$ cat config.mk
export PLATFORM = asap7
export DESIGN_NAME = serial_in_parallel_out_rx
export DESIGN_NICKNAME = d
export VERILOG_FILES = /design/src/rtl/serial_in_parallel_out_rx.sv
export SDC_FILE = /design/constraint.sdc
export NUM_CORES = 1
export LEC_CHECK = 0
export BUFFER_PORTS_ARGS = -buffer_cell BUFx2_ASAP7_75t_R
export CAP_MARGIN = 20
export CORE_AREA = 1 1 6.4 6.6
export CORNER = BC
export DETAILED_ROUTE_END_ITERATION = 8
export DIE_AREA = 0 0 7.4 7.6
export PLACE_DENSITY = 0.64
export SYNTH_ARGS = -nofsm -noshare
export SYNTH_HDL_FRONTEND = slang
export SYNTH_SLANG_ARGS = --single-unit
$ cat constraint.sdc
# times in ps, capacitances in fF
create_clock -name clk -period 240 [get_ports clk]
set_clock_uncertainty 10 [all_clocks]
set_input_delay 12 -clock clk [delete_from_list [all_inputs] [get_ports clk]]
set_output_delay 12 -clock clk [all_outputs]
set_load 5 [all_outputs]
$ cat src/rtl/serial_in_parallel_out_rx.sv
`default_nettype none
// ============================================================================
// Module   : serial_in_parallel_out_rx
// Purpose  : Receive end of the serial bit link. It collects an LSB-first
//            serial stream into WIDTH-bit words. Each word is presented on a
//            valid/ready port that has a one-word holding register. The block
//            also flags overrun and framing resync.
// Options  : PARITY_CHECK_EN - each frame carries one trailing even-parity
//            bit. A word is accepted only when the parity holds; otherwise
//            par_err pulses for one cycle.
// Revision : 1.0 - initial release
// ============================================================================
module serial_in_parallel_out_rx #(
  parameter int WIDTH = 4
) (
  input  logic             clk,
  input  logic             reset,
  input  logic             sin,
  input  logic             sin_valid,
  input  logic             frame_start,
  output logic [WIDTH-1:0] pout,
  output logic             pout_valid,
  input  logic             pout_ready,
  output logic             overrun,
  input  logic             ovr_clr,
  output logic             resync,
  output logic             par_err
);

`ifdef PARITY_CHECK_EN
  localparam int c_frame_len = WIDTH + 1;
`else
  localparam int c_frame_len = WIDTH;
`endif
  localparam int c_cnt_w = $clog2(c_frame_len + 1);
  localparam logic [c_cnt_w-1:0] c_cnt_one  = c_cnt_w'(1);
  localparam logic [c_cnt_w-1:0] c_cnt_last = c_cnt_w'(c_frame_len - 1);

  typedef enum logic [0:0] {
    ST_IDLE  = 1'b0,
    ST_SHIFT = 1'b1
  } state_t;

  state_t                 r_state, w_state_nxt;
  logic [c_cnt_w-1:0]     r_cnt, w_cnt_nxt;
  logic [c_frame_len-1:0] r_shreg, w_shreg_nxt, w_shifted;
  logic [WIDTH-1:0]       r_pout, w_pout_nxt;
  logic                   r_pout_valid, w_pout_valid_nxt;
  logic                   r_overrun, w_overrun_nxt;
  logic                   r_resync, w_resync_nxt;
  logic                   r_par_err, w_par_err_nxt;
  logic                   w_complete, w_parity_ok;

  // Bits arrive LSB first, so each new bit enters at the top of the register.
  assign w_shifted = {sin, r_shreg[c_frame_len-1:1]};

`ifdef PARITY_CHECK_EN
  assign w_parity_ok = ~(^w_shifted);
`else
  assign w_parity_ok = 1'b1;
`endif

  // Next state for the framing FSM and the output holding register.
  always_comb begin
    w_state_nxt      = r_state;
    w_cnt_nxt        = r_cnt;
    w_shreg_nxt      = r_shreg;
    w_complete       = 1'b0;
    w_resync_nxt     = 1'b0;
    w_par_err_nxt    = 1'b0;
    w_pout_nxt       = r_pout;
    w_pout_valid_nxt = r_pout_valid;
    w_overrun_nxt    = r_overrun & ~ovr_clr;

    case (r_state)
      ST_IDLE: begin
        if (sin_valid && frame_start) begin
          w_shreg_nxt = w_shifted;
          w_cnt_nxt   = c_cnt_one;
          w_state_nxt = ST_SHIFT;
        end
      end
      ST_SHIFT: begin
        if (sin_valid) begin
          w_shreg_nxt = w_shifted;
          if (frame_start) begin
            // A new frame start drops the partial frame that is in flight.
            w_cnt_nxt    = c_cnt_one;
            w_resync_nxt = 1'b1;
          end else if (r_cnt == c_cnt_last) begin
            w_complete  = 1'b1;
            w_cnt_nxt   = '0;
            w_state_nxt = ST_IDLE;
          end else begin
            w_cnt_nxt = r_cnt + c_cnt_one;
          end
        end
      end
      default: begin
        w_state_nxt = ST_IDLE;
        w_cnt_nxt   = '0;
      end
    endcase

    // A consumer handshake frees the holding register.
    if (r_pout_valid && pout_ready) begin
      w_pout_valid_nxt = 1'b0;
    end

    if (w_complete && !w_parity_ok) begin
      w_par_err_nxt = 1'b1;
    end else if (w_complete) begin
      if (!r_pout_valid || pout_ready) begin
        w_pout_nxt       = w_shifted[WIDTH-1:0];
        w_pout_valid_nxt = 1'b1;
      end else begin
        // The holding register is still full, so the new word is lost.
        // A set on the same edge as ovr_clr takes priority.
        w_overrun_nxt = 1'b1;
      end
    end
  end

  // State and output registers. Reset is asynchronous and clears everything.
  always_ff @(posedge clk or posedge reset) begin
    if (reset) begin
      r_state      <= ST_IDLE;
      r_cnt        <= '0;
      r_shreg      <= '0;
      r_pout       <= '0;
      r_pout_valid <= 1'b0;
      r_overrun    <= 1'b0;
      r_resync     <= 1'b0;
      r_par_err    <= 1'b0;
    end else begin
      r_state      <= w_state_nxt;
      r_cnt        <= w_cnt_nxt;
      r_shreg      <= w_shreg_nxt;
      r_pout       <= w_pout_nxt;
      r_pout_valid <= w_pout_valid_nxt;
      r_overrun    <= w_overrun_nxt;
      r_resync     <= w_resync_nxt;
      r_par_err    <= w_par_err_nxt;
    end
  end

  assign pout       = r_pout;
  assign pout_valid = r_pout_valid;
  assign overrun    = r_overrun;
  assign resync     = r_resync;
  assign par_err    = r_par_err;

endmodule
`default_nettype wire

==> flow_summary.ini, run 1 <==
[placed_design]
place.gp.congestion = 0.468
detailed_place_hpwl_um = 112
port_buffers = 13
detailedPlace.worstSlack_ps = 80.6

[final_layout]
layout.core_utilization_pct = 46.0
filler_cell_count = 147
antenna_cells = 0
design.final.nets = 114
drive_gt1_share_pct = 38.1
syn_to_final_growth_pct = 37.6

[power]
ir_worst_vdd_mv = 10.7
power_leakage_uw = 0.00555
cellPowerDensity_nw_per_um2 = 24300

[setup_path]
critical_path.max_stage_delay_ps = 54
criticalPathCategory = reg2reg
required_ps = 247
timing.critical_path.cells = NOR2x2 > AND5x2 > INVx1 > OAI22x1 > BUFx2
cp.arrival_ps = 181
largest_fanout_of_any_net_on_the_critical_path = 6
endpoint_kind = register
cpMaxStageDelayCell = DFFASRHQNx1_ASAP7_75t_R
crit_path_start_kind = register

[status]
run_status = finished, violations left
failing_checks = hold timing

[timing]
finalMaxSlewViolations = 0
timing.setup.tns_ps = 0
fin_crit_ps = 173
relative_slew_margins_pct = 74.0
final_critical_path_setup_slack_ps = 66.8
measured_slew_at_the_worst_slew_check_pin_ps = 83.2
rsz0062_at_grt = no
min_period_over_period_pct = 72.2
whs_ps = -0.422
finalHoldViolations = 5
finalSetupViolCount = 0
achievable_clock_frequency_ghz = 5.77

[logic_synthesis]
avgSynthCellArea_um2 = 0.146
async_flop_share_pct = 100
synth_most_common_cell = INVx1_ASAP7_75t_R
synthDominantCellAreaShare_pct = 55.0
synth.cell_area_um2 = 9.65
synth_sequential_area_ratio_pct = 55.0
yosys_warnings = 1
synthesis.instances = 66
ys_ff_latch = 14
synth.lib_cells_used.distinct = 18
synth_commonest_cells = 16 x INVx1_ASAP7_75t_R, 14 x DFFASRHQNx1_ASAP7_75t_R, 7 x OA21x2_ASAP7_75t_R
largest_area_contributor_in_the_synthesized_netlist = DFFASRHQNx1_ASAP7_75t_R
prevailing_post_synth_register_cell = DFFASRHQNx1_ASAP7_75t_R
synthTopCellsByArea = DFFASRHQNx1_ASAP7_75t_R 55%, OA21x2_ASAP7_75t_R 7.4%, INVx1_ASAP7_75t_R 7.3%, AO21x1_ASAP7_75t_R 5.4%, AOI21x1_ASAP7_75t_R 3.6%

[routing]
viasPerCell = 4.46
drt_pass1_iterations = 2
final_antenna_net_count = 0
detail_route.wl_per_cell_um = 1.02
detail_route.iter0.violations = 1
drc = 0
vias = 647
overall_routed_net_length_um = 148
wl_m4_um = 10
m3_wirelength_um = 76
routed_length_on_m2_um = 57

[clock_network]
cts_resized = 0
tritoncts_clock_tree = done
worstSkewPairLatency_ps = 30
cts_buffers = 3
worst_path_clk_slew_ps = 17
cts_sinks = 14
cts_root_buffer = BUFx2_ASAP7_75t_R
cts_buffer_depth = 2
ctsHtreeMaxLevel = 1

[min_path]
min_path_type = in2async

[global_routing]
grt_max_degree = 15
grt_first_pass_wirelength_um = 267
global_route.overflow_total = 0
grt_pass1_vias = 640
grt_util_all_layers_pct = 3.71

[die]
floorplan.initialDensity_pct = 33.4
floorplan.die.height_um = 7.60
io_pins = 15
core_area_um2 = 28.9
number_of_standard_cell_rows_in_the_floorplan = 20
area_enclosed_by_the_die_boundary_um2 = 56.2
dieWidth_um = 7.40

[run]
max_cap_viol_count = 0
-- metal layers --
layer	vias to the layer above	global-route usage, %	share of wire (%)
M1	268	-	-
M2	350	7.61	39
M3	21	7.42	51
M4	8	2.57	6.8
M5	0	0.673	2.7
M6	0	0	0
M7	-	0	0
-- where the power goes --
group	total [uW]	switching [uW]	internal, uW
sequential	142	21.4	121
clock	42.5	25.5	17.0
combinational	138	75.3	62.9
total	323	122	201
-- critical path, delay by kind of cell (launching register included) --
family	cells	cell delay, ps
and+or+nand+nor	2	52
buffers and inverters	2	30
AOI/OAI and AO/OA	1	13
DFF	1	54
-- per-stage QoR --
step           hold WS [ps]  power (uW)  instance area (um2)  std cells
2_1_floorplan         -3.89         254                 10.2         79
3_3_place_gp           8.45         278                 12.1        129
3_5_place_dp           8.54         279                 12.1        129
4_1_cts               0.386         326                 13.3        145
5_1_grt                1.74         335                 13.3        145
6_report             -0.422         323                 13.3        145
-- layout by cell type (no fill, tap or decap) --
cell	n
AND3x1_ASAP7_75t_R	3
BUFx2_ASAP7_75t_R	29
AO22x1_ASAP7_75t_R	1
OR2x2_ASAP7_75t_R	1
AO21x1_ASAP7_75t_R	6
OR4x1_ASAP7_75t_R	1
DFFASRHQNx1_ASAP7_75t_R	14
NOR2x1_ASAP7_75t_R	1
NOR2x2_ASAP7_75t_R	1
OAI22x1_ASAP7_75t_R	1
TIEHIx1_ASAP7_75t_R	14
OA21x2_ASAP7_75t_R	7
TIELOx1_ASAP7_75t_R	1
NAND2x2_ASAP7_75t_R	1
INVx1_ASAP7_75t_R	16
AOI21x1_ASAP7_75t_R	3
NAND2x1_ASAP7_75t_R	4
AND5x2_ASAP7_75t_R	1
-- repair_timing --
item | in CTS | in global routing
hold buffers | 13 | 0
setup buffers | 0 | 0
endpoints found under the hold margin | 21 | 0
-- registers in the layout, indices dropped and copies added, names as in the netlist --
name        count
overrun         1
pout            4
pout_valid      1
r_cnt           3
r_shreg         3
r_state         1
resync          1
-- kinds of logic after synthesis --
family | after synthesis | synth area share, %
buf+inv | 19 | 9.52
flops | 14 | 55.0
simple gates | 13 | 15.3
other cells | 2 | 0.906
compound gates | 18 | 19.3
-- worst paths after layout --
check | from | endpoint | slack (ps) | depth (start not counted)
max in group asynchronous | reset | pout[2]$_DFFE_PP0P_ | 205 | 3
max | r_cnt[0]$_DFFE_PP0P_ | overrun$_DFF_PP0_ | 67 | 5
max reg2reg | r_cnt[0]$_DFFE_PP0P_ | overrun$_DFF_PP0_ | 67 | 5
min | reset | resync$_DFF_PP0_ | -0.4 | 3
min in group clk | sin_valid | r_state$_DFF_PP0_ | 3 | 3
min reg2reg | pout[0]$_DFFE_PP0P_ | pout[0]$_DFFE_PP0P_ | 31 | 1
-- final cells by class --
class                           instances  area [um2]  share of cell area [%]
Multi-Input combinational cell         31        3.34                    25.1
Timing Repair Buffer                   26        1.90                    14.3
Tap cell                               40        1.17                    8.78
Inverter                               16       0.700                    5.27
Clock buffer                            3       0.219                    1.65
Tie cell                               15       0.656                    4.94
Sequential cell                        14        5.31                    40.0
Power figures use the tool's default switching activity.
==> inputs of run 2 (changes only) <==
--- a/config.mk
+++ b/config.mk
@@ -11,7 +11,7 @@
 export CORNER = BC
 export DETAILED_ROUTE_END_ITERATION = 8
 export DIE_AREA = 0 0 7.4 7.6
-export PLACE_DENSITY = 0.64
+export PLACE_DENSITY = 0.66
 export SYNTH_ARGS = -nofsm -noshare
 export SYNTH_HDL_FRONTEND = slang
 export SYNTH_SLANG_ARGS = --single-unit
==> constraint.sdc (replaced) <==
# times in ps, capacitances in fF
create_clock -name clk -period 155 [get_ports clk]
set_clock_uncertainty 10 [all_clocks]
set_input_delay 7.75 -clock clk [delete_from_list [all_inputs] [get_ports clk]]
set_output_delay 7.75 -clock clk [all_outputs]
set_load 5 [all_outputs]
==> run 2 against run 1 <==
  * The flow now finishes without violations
  * Via count up 5.7%
  * Critical path depth down 1
  * Flip-flop and latch count unchanged
  * Final area up 2.6%
  * Setup slack worse by 64 ps
  * Clock-buffer cell count unchanged
==> flow_summary.ini, run 2 (same netlist as run 1, synthesis figures left out) <==
[final_layout]
filler_cell_count = 177
layout.core_utilization_pct = 47.2
layout_common_cells = 29 x BUFx2_ASAP7_75t_R, 16 x INVx1_ASAP7_75t_R, 14 x DFFASRHQNx1_ASAP7_75t_R, 14 x TIEHIx1_ASAP7_75t_R, 7 x OA21x2_ASAP7_75t_R
drive_gt1_share_pct = 40.4
antenna_cells = 0
regArea_um2 = 5.31
largest_reg_flops = 4
layout_commonest_cell = BUFx2_ASAP7_75t_R
total_area_of_multi_input_combinational_cells_um2 = 3.34
finalNonFillerCells = 149
design.final.nets = 118
syn_to_final_growth_pct = 41.2

[setup_path]
ff2ff_setup_slack_ps = 3
path_buf_inv = 0
crit_path_start_kind = register
cp.arrival_ps = 160
critical_path.reg2reg.startpoint = r_state$_DFF_PP0_
worst_r2r_endpoint = pout[3]$_DFFE_PP0P_
criticalPathCategory = reg2reg
endpoint_kind = register
largest_fanout_of_any_net_on_the_critical_path = 6
required_ps = 162
timing.critical_path.cells = NOR2x2 > AND5x2 > AO21x1 > OA21x2
critical_path.max_stage_delay_ps = 53
r2r.worst_path.cells = 4
cpMaxStageDelayCell = DFFASRHQNx1_ASAP7_75t_R
cpLargestDelayFamily = flip-flops

[clock_network]
worstSkewPairLatency_ps = 30
cts_root_buffer = BUFx2_ASAP7_75t_R
worst_path_clk_slew_ps = 17
cts_resized = 0
tritoncts_clock_tree = done
cts_buffers = 3
ctsHtreeMaxLevel = 1
cts_buffer_depth = 2
cts_sinks = 14

[global_routing]
grt_util_all_layers_pct = 3.66
grt_max_degree = 15
m3_usage_pct = 7.31
gr-usage-m4_pct = 1.71
grt_first_pass_wirelength_um = 264
global_route.overflow_total = 0
grt.m2_usage_pct = 7.18
gr-max-usage-layer = M3
grt_pass1_vias = 703

[min_path]
hold_depth = 4
hold_start = pout_ready
min_path_type = in2reg
holdPathEnd = pout_valid$_DFF_PP0_

[timing]
fin_crit_ps = 152
achievable_clock_frequency_ghz = 6.57
finalSetupViolCount = 0
relative_slew_margins_pct = 74.2
finalHoldViolations = 0
final_critical_path_setup_slack_ps = 2.75
finalMaxSlewViolations = 0
timing.setup.tns_ps = 0
measured_slew_at_the_worst_slew_check_pin_ps = 82.6
min_period_over_period_pct = 98.2
rsz0062_at_grt = no

[placed_design]
place.gp.congestion = 0.466
port_buffers = 13
placed_cells = 133
detailedPlace.worstSlack_ps = 6.24
detailed_place_hpwl_um = 111

[power]
cell_internal_pwr_uw = 327
power_leakage_uw = 0.00591
cellPowerDensity_nw_per_um2 = 38300
combPwrFrac_pct = 46.1
power.share.clock_pct = 12.7
switchingPower_uw = 195
swShare_pct = 37.3
ir_worst_vdd_mv = 15.0
power_frac_seq_pct = 41.2

[routing]
overall_routed_net_length_um = 147
detail_route.iter0.violations = 1
viasPerCell = 4.59
drc = 0
vias = 684
detail_route.wl_per_cell_um = 0.987
final_antenna_net_count = 0
drt_pass1_iterations = 2

[run]
max_cap_viol_count = 0

[die]
core_area_um2 = 28.9
number_of_standard_cell_rows_in_the_floorplan = 20
area_enclosed_by_the_die_boundary_um2 = 56.2
floorplan.die.height_um = 7.60
io_pins = 15
dieWidth_um = 7.40
floorplan.initialDensity_pct = 33.4

[status]
run_status = finished clean
[run 2: cell type report]
cell class                      instances  share of cell area (%)
Tie cell                               15                    4.81
Multi-Input combinational cell         31                    24.5
Inverter                               16                    5.13
Clock buffer                            3                    1.60
Tap cell                               40                    8.56
Timing Repair Buffer                   30                    16.5
Sequential cell                        14                    38.9
[run 2: routing by layer]
layer,part of all wire [%],vias to the layer above,routed length (um)
M1,-,276,-
M2,36,368,53
M3,50,28,73
M4,8.8,12,13
M5,4.8,0,7
M6,0,0,0
M7,0,-,0
[run 2: how the worst max path moves through the flow]
| stage | start | depth (start not counted) | to | slack (ps) |
|---|---|---|---|---|
| 2_1_floorplan | r_cnt[0]$_DFFE_PP0P_ | 4 | pout[1]$_DFFE_PP0P_ | 4 |
| 3_3_place_gp | r_state$_DFF_PP0_ | 4 | pout[1]$_DFFE_PP0P_ | 8 |
| 3_5_place_dp | r_state$_DFF_PP0_ | 4 | pout[2]$_DFFE_PP0P_ | 6 |
| 4_1_cts | r_state$_DFF_PP0_ | 4 | pout[3]$_DFFE_PP0P_ | 3 |
| 5_1_grt | r_state$_DFF_PP0_ | 4 | pout[2]$_DFFE_PP0P_ | 0.05 |
| 6_report | r_state$_DFF_PP0_ | 4 | pout[3]$_DFFE_PP0P_ | 3 |
[run 2: repair_timing]
action	in CTS	in global routing
endpoints found under the hold margin	22	0
hold buffers	13	0
setup buffers	0	0
[run 2: power groups by stage]
stage	clock network (uW)	logic (uW)	registers [uW]
3_5_place_dp	0	235	219
2_1_floorplan	0	171	221
3_3_place_gp	0	234	219
5_1_grt	72.0	251	218
4_1_cts	67.9	242	216
6_report	66.3	241	215
[run 2: metrics by stage]
stage | hold slack (ps) | area, um2 | power (uW)
final | 3.10 | 13.6 | 522
after global routing | 3.31 | 13.6 | 541
after CTS | 2.92 | 13.6 | 526
after detailed placement | 4.25 | 12.5 | 454
after global placement | 4.18 | 12.5 | 453
after floorplan | -8.14 | 10.2 | 393
[run 2: tightest hold or removal path: stages]
cell and delay [ps]:
BUFx2_ASAP7_75t_R 10, BUFx2_ASAP7_75t_R 11, OR2x2_ASAP7_75t_R 20, NAND2x1_ASAP7_75t_R 7
==> inputs of run 3 (changes only) <==
--- a/config.mk
+++ b/config.mk
@@ -7,11 +7,14 @@
 export LEC_CHECK = 0
 export BUFFER_PORTS_ARGS = -buffer_cell BUFx2_ASAP7_75t_R
 export CAP_MARGIN = 20
+export CELL_PAD_IN_SITES_DETAIL_PLACEMENT = 1
+export CELL_PAD_IN_SITES_GLOBAL_PLACEMENT = 1
 export CORE_AREA = 1 1 6.4 6.6
 export CORNER = BC
 export DETAILED_ROUTE_END_ITERATION = 8
 export DIE_AREA = 0 0 7.4 7.6
-export PLACE_DENSITY = 0.66
+export MAX_ROUTING_LAYER = M5
+export PLACE_DENSITY = 0.77
 export SYNTH_ARGS = -nofsm -noshare
 export SYNTH_HDL_FRONTEND = slang
 export SYNTH_SLANG_ARGS = --single-unit
==> run 3 against run 2 <==
  * First-iteration DRC count grew to 9.0 times the previous value
  * Register-to-register slack barely moved
  * Clock-buffer cell count is 1 higher
  * Setup slack better by 1.3 ps
  * Utilization up 0.86 points
  * Final area grew 1.8%
  * Sequential share of layout area decreased by 0.70 points
  * Routed wire length is 24% higher
  * Critical path type unchanged
  * Largest cell class unchanged
  * Largest power group unchanged
  * Highest routed layer unchanged
==> flow_summary.ini, run 3 (same netlist as run 1, synthesis figures left out) <==
[global_routing]
grt_util_all_layers_pct = 5.95
global_route.overflow_total = 0
grt_max_degree = 15
grt_pass1_vias = 697
grt_first_pass_wirelength_um = 321

[placed_design]
placed_cells = 133
port_buffers = 13
detailed_place_hpwl_um = 137
place.gp.congestion = 0.487

[setup_path]
r2r.worst_path.cells = 4
ff2ff_setup_slack_ps = 4
largest_fanout_of_any_net_on_the_critical_path = 6
critical_path.max_stage_delay_ps = 53
cp.arrival_ps = 160
path_buf_inv = 0
endpoint_kind = register
worst_r2r_endpoint = pout[1]$_DFFE_PP0P_
criticalPathCategory = reg2reg
crit_path_start_kind = register
required_ps = 164
timing.critical_path.cells = NOR2x2 > AND5x2 > AO21x1 > OA21x2
cpMaxStageDelayCell = DFFASRHQNx1_ASAP7_75t_R
critical_path.reg2reg.startpoint = r_state$_DFF_PP0_
cpLargestDelayFamily = flip-flops

[die]
number_of_standard_cell_rows_in_the_floorplan = 20
floorplan.die.height_um = 7.60
floorplan.initialDensity_pct = 33.4
dieWidth_um = 7.40
area_enclosed_by_the_die_boundary_um2 = 56.2
core_area_um2 = 28.9
io_pins = 15

[power]
ir_worst_vdd_mv = 12.2
power_leakage_uw = 0.00611
design_power_total_uw = 560
cellPowerDensity_nw_per_um2 = 40300

[timing]
min_period_over_period_pct = 97.4
measured_slew_at_the_worst_slew_check_pin_ps = 84.4
rsz0062_at_grt = yes
relative_slew_margins_pct = 73.6
finalMaxSlewViolations = 0
finalHoldViolations = 0
finalSetupViolCount = 0
fin_crit_ps = 151
achievable_clock_frequency_ghz = 6.63

[clock_network]
tritoncts_clock_tree = done
cts_buffer_depth = 2
worst_path_clk_slew_ps = 19
ctsHtreeMaxLevel = 1
cts_root_buffer = BUFx2_ASAP7_75t_R
post-cts-setup-buffer-count = 0
cts_sinks = 14
worstSkewPairLatency_ps = 31
cts_buffers = 3

[final_layout]
design.final.nets = 119
layout_common_cells = 30 x BUFx2_ASAP7_75t_R, 16 x INVx1_ASAP7_75t_R, 14 x DFFASRHQNx1_ASAP7_75t_R, 14 x TIEHIx1_ASAP7_75t_R, 7 x OA21x2_ASAP7_75t_R
layout_commonest_cell = BUFx2_ASAP7_75t_R
largest_reg_flops = 4
finalNonFillerCells = 151
syn_to_final_growth_pct = 43.8
drive_gt1_share_pct = 41.4
antenna_cells = 0
filler_cell_count = 210

[status]
run_status = finished clean

[min_path]
min_path_type = in2reg
hold_depth = 5
hold_start = ovr_clr
holdPathEnd = overrun$_DFF_PP0_

[routing]
wl_m4_um = 10
overall_routed_net_length_um = 182
detail_route.wl_per_cell_um = 1.21
detail_route.iter0.violations = 9
m3_wirelength_um = 95
viasPerCell = 4.78
drt_pass1_iterations = 2
drc = 0
vias = 722
final_antenna_net_count = 0
routed_length_on_m2_um = 66

[run]
max_cap_viol_count = 0
## run 3: metrics by stage
step                setup TNS, ps  worst slack, ps  util [%]  area [um2]  hold slack, ps
floorplan                       0             4.41         -        10.2           -8.14
detailed placement              0             5.64      43.2        12.5            4.73
global placement                0             7.28      43.2        12.5            4.35
CTS                             0             2.19      47.8        13.8            1.42
global route               -0.134           -0.134      48.1        13.9            1.10
finish                          0             4.09      48.1        13.9            2.75
## run 3: where the power goes
group          leakage [uW]  switching [uW]  total (uW)  internal (uW)
Clock              0.000283            46.0         101           55.0
Combinational       0.00419             129         243            114
Sequential          0.00164            29.0         216            187
## run 3: area by class of cell
type / instances / area (um2) / area share [%]
tie: 15 / 0.656 / 4.73
sequential: 14 / 5.31 / 38.2
inverter: 16 / 0.700 / 5.04
clock buffer: 4 / 0.394 / 2.84
multi-input combinational: 31 / 3.34 / 24.1
tap: 40 / 1.17 / 8.40
timing repair buffer: 31 / 2.32 / 16.7
## run 3: worst register-to-register path: cells and delay by family (launching register included)
family           cells  stage delay, ps
flip-flops           1              53
AND/OR/NAND/NOR      2              44
AO/OA/AOI/OAI        2              32
## run 3: routing by layer
metal	track usage, %	share of wire, %	up-vias
M1	-	-	279
M2	9.13	36	405
M3	9.47	52	26
M4	1.40	5.5	12
M5	2.24	5.5	0
M6	-	0	0
M7	-	0	-
## run 3: worst max-delay path by stage
stage                              start                  end  slack, ps  cells past startpoint
floorplan           r_cnt[0]$_DFFE_PP0P_  pout[1]$_DFFE_PP0P_          4                      4
global placement       r_state$_DFF_PP0_  pout[2]$_DFFE_PP0P_          7                      4
detailed placement     r_state$_DFF_PP0_  pout[1]$_DFFE_PP0P_          6                      4
CTS                    r_state$_DFF_PP0_  pout[1]$_DFFE_PP0P_          2                      4
global route           r_state$_DFF_PP0_  pout[1]$_DFFE_PP0P_       -0.1                      4
finish                 r_state$_DFF_PP0_  pout[1]$_DFFE_PP0P_          4                      4
## run 3: timing repair
action                                  in CTS  in global routing
endpoints found under the hold margin       22                  1
hold buffers                                13                  1
resized for setup                            0                  0
endpoints found under the setup margin       0                  3
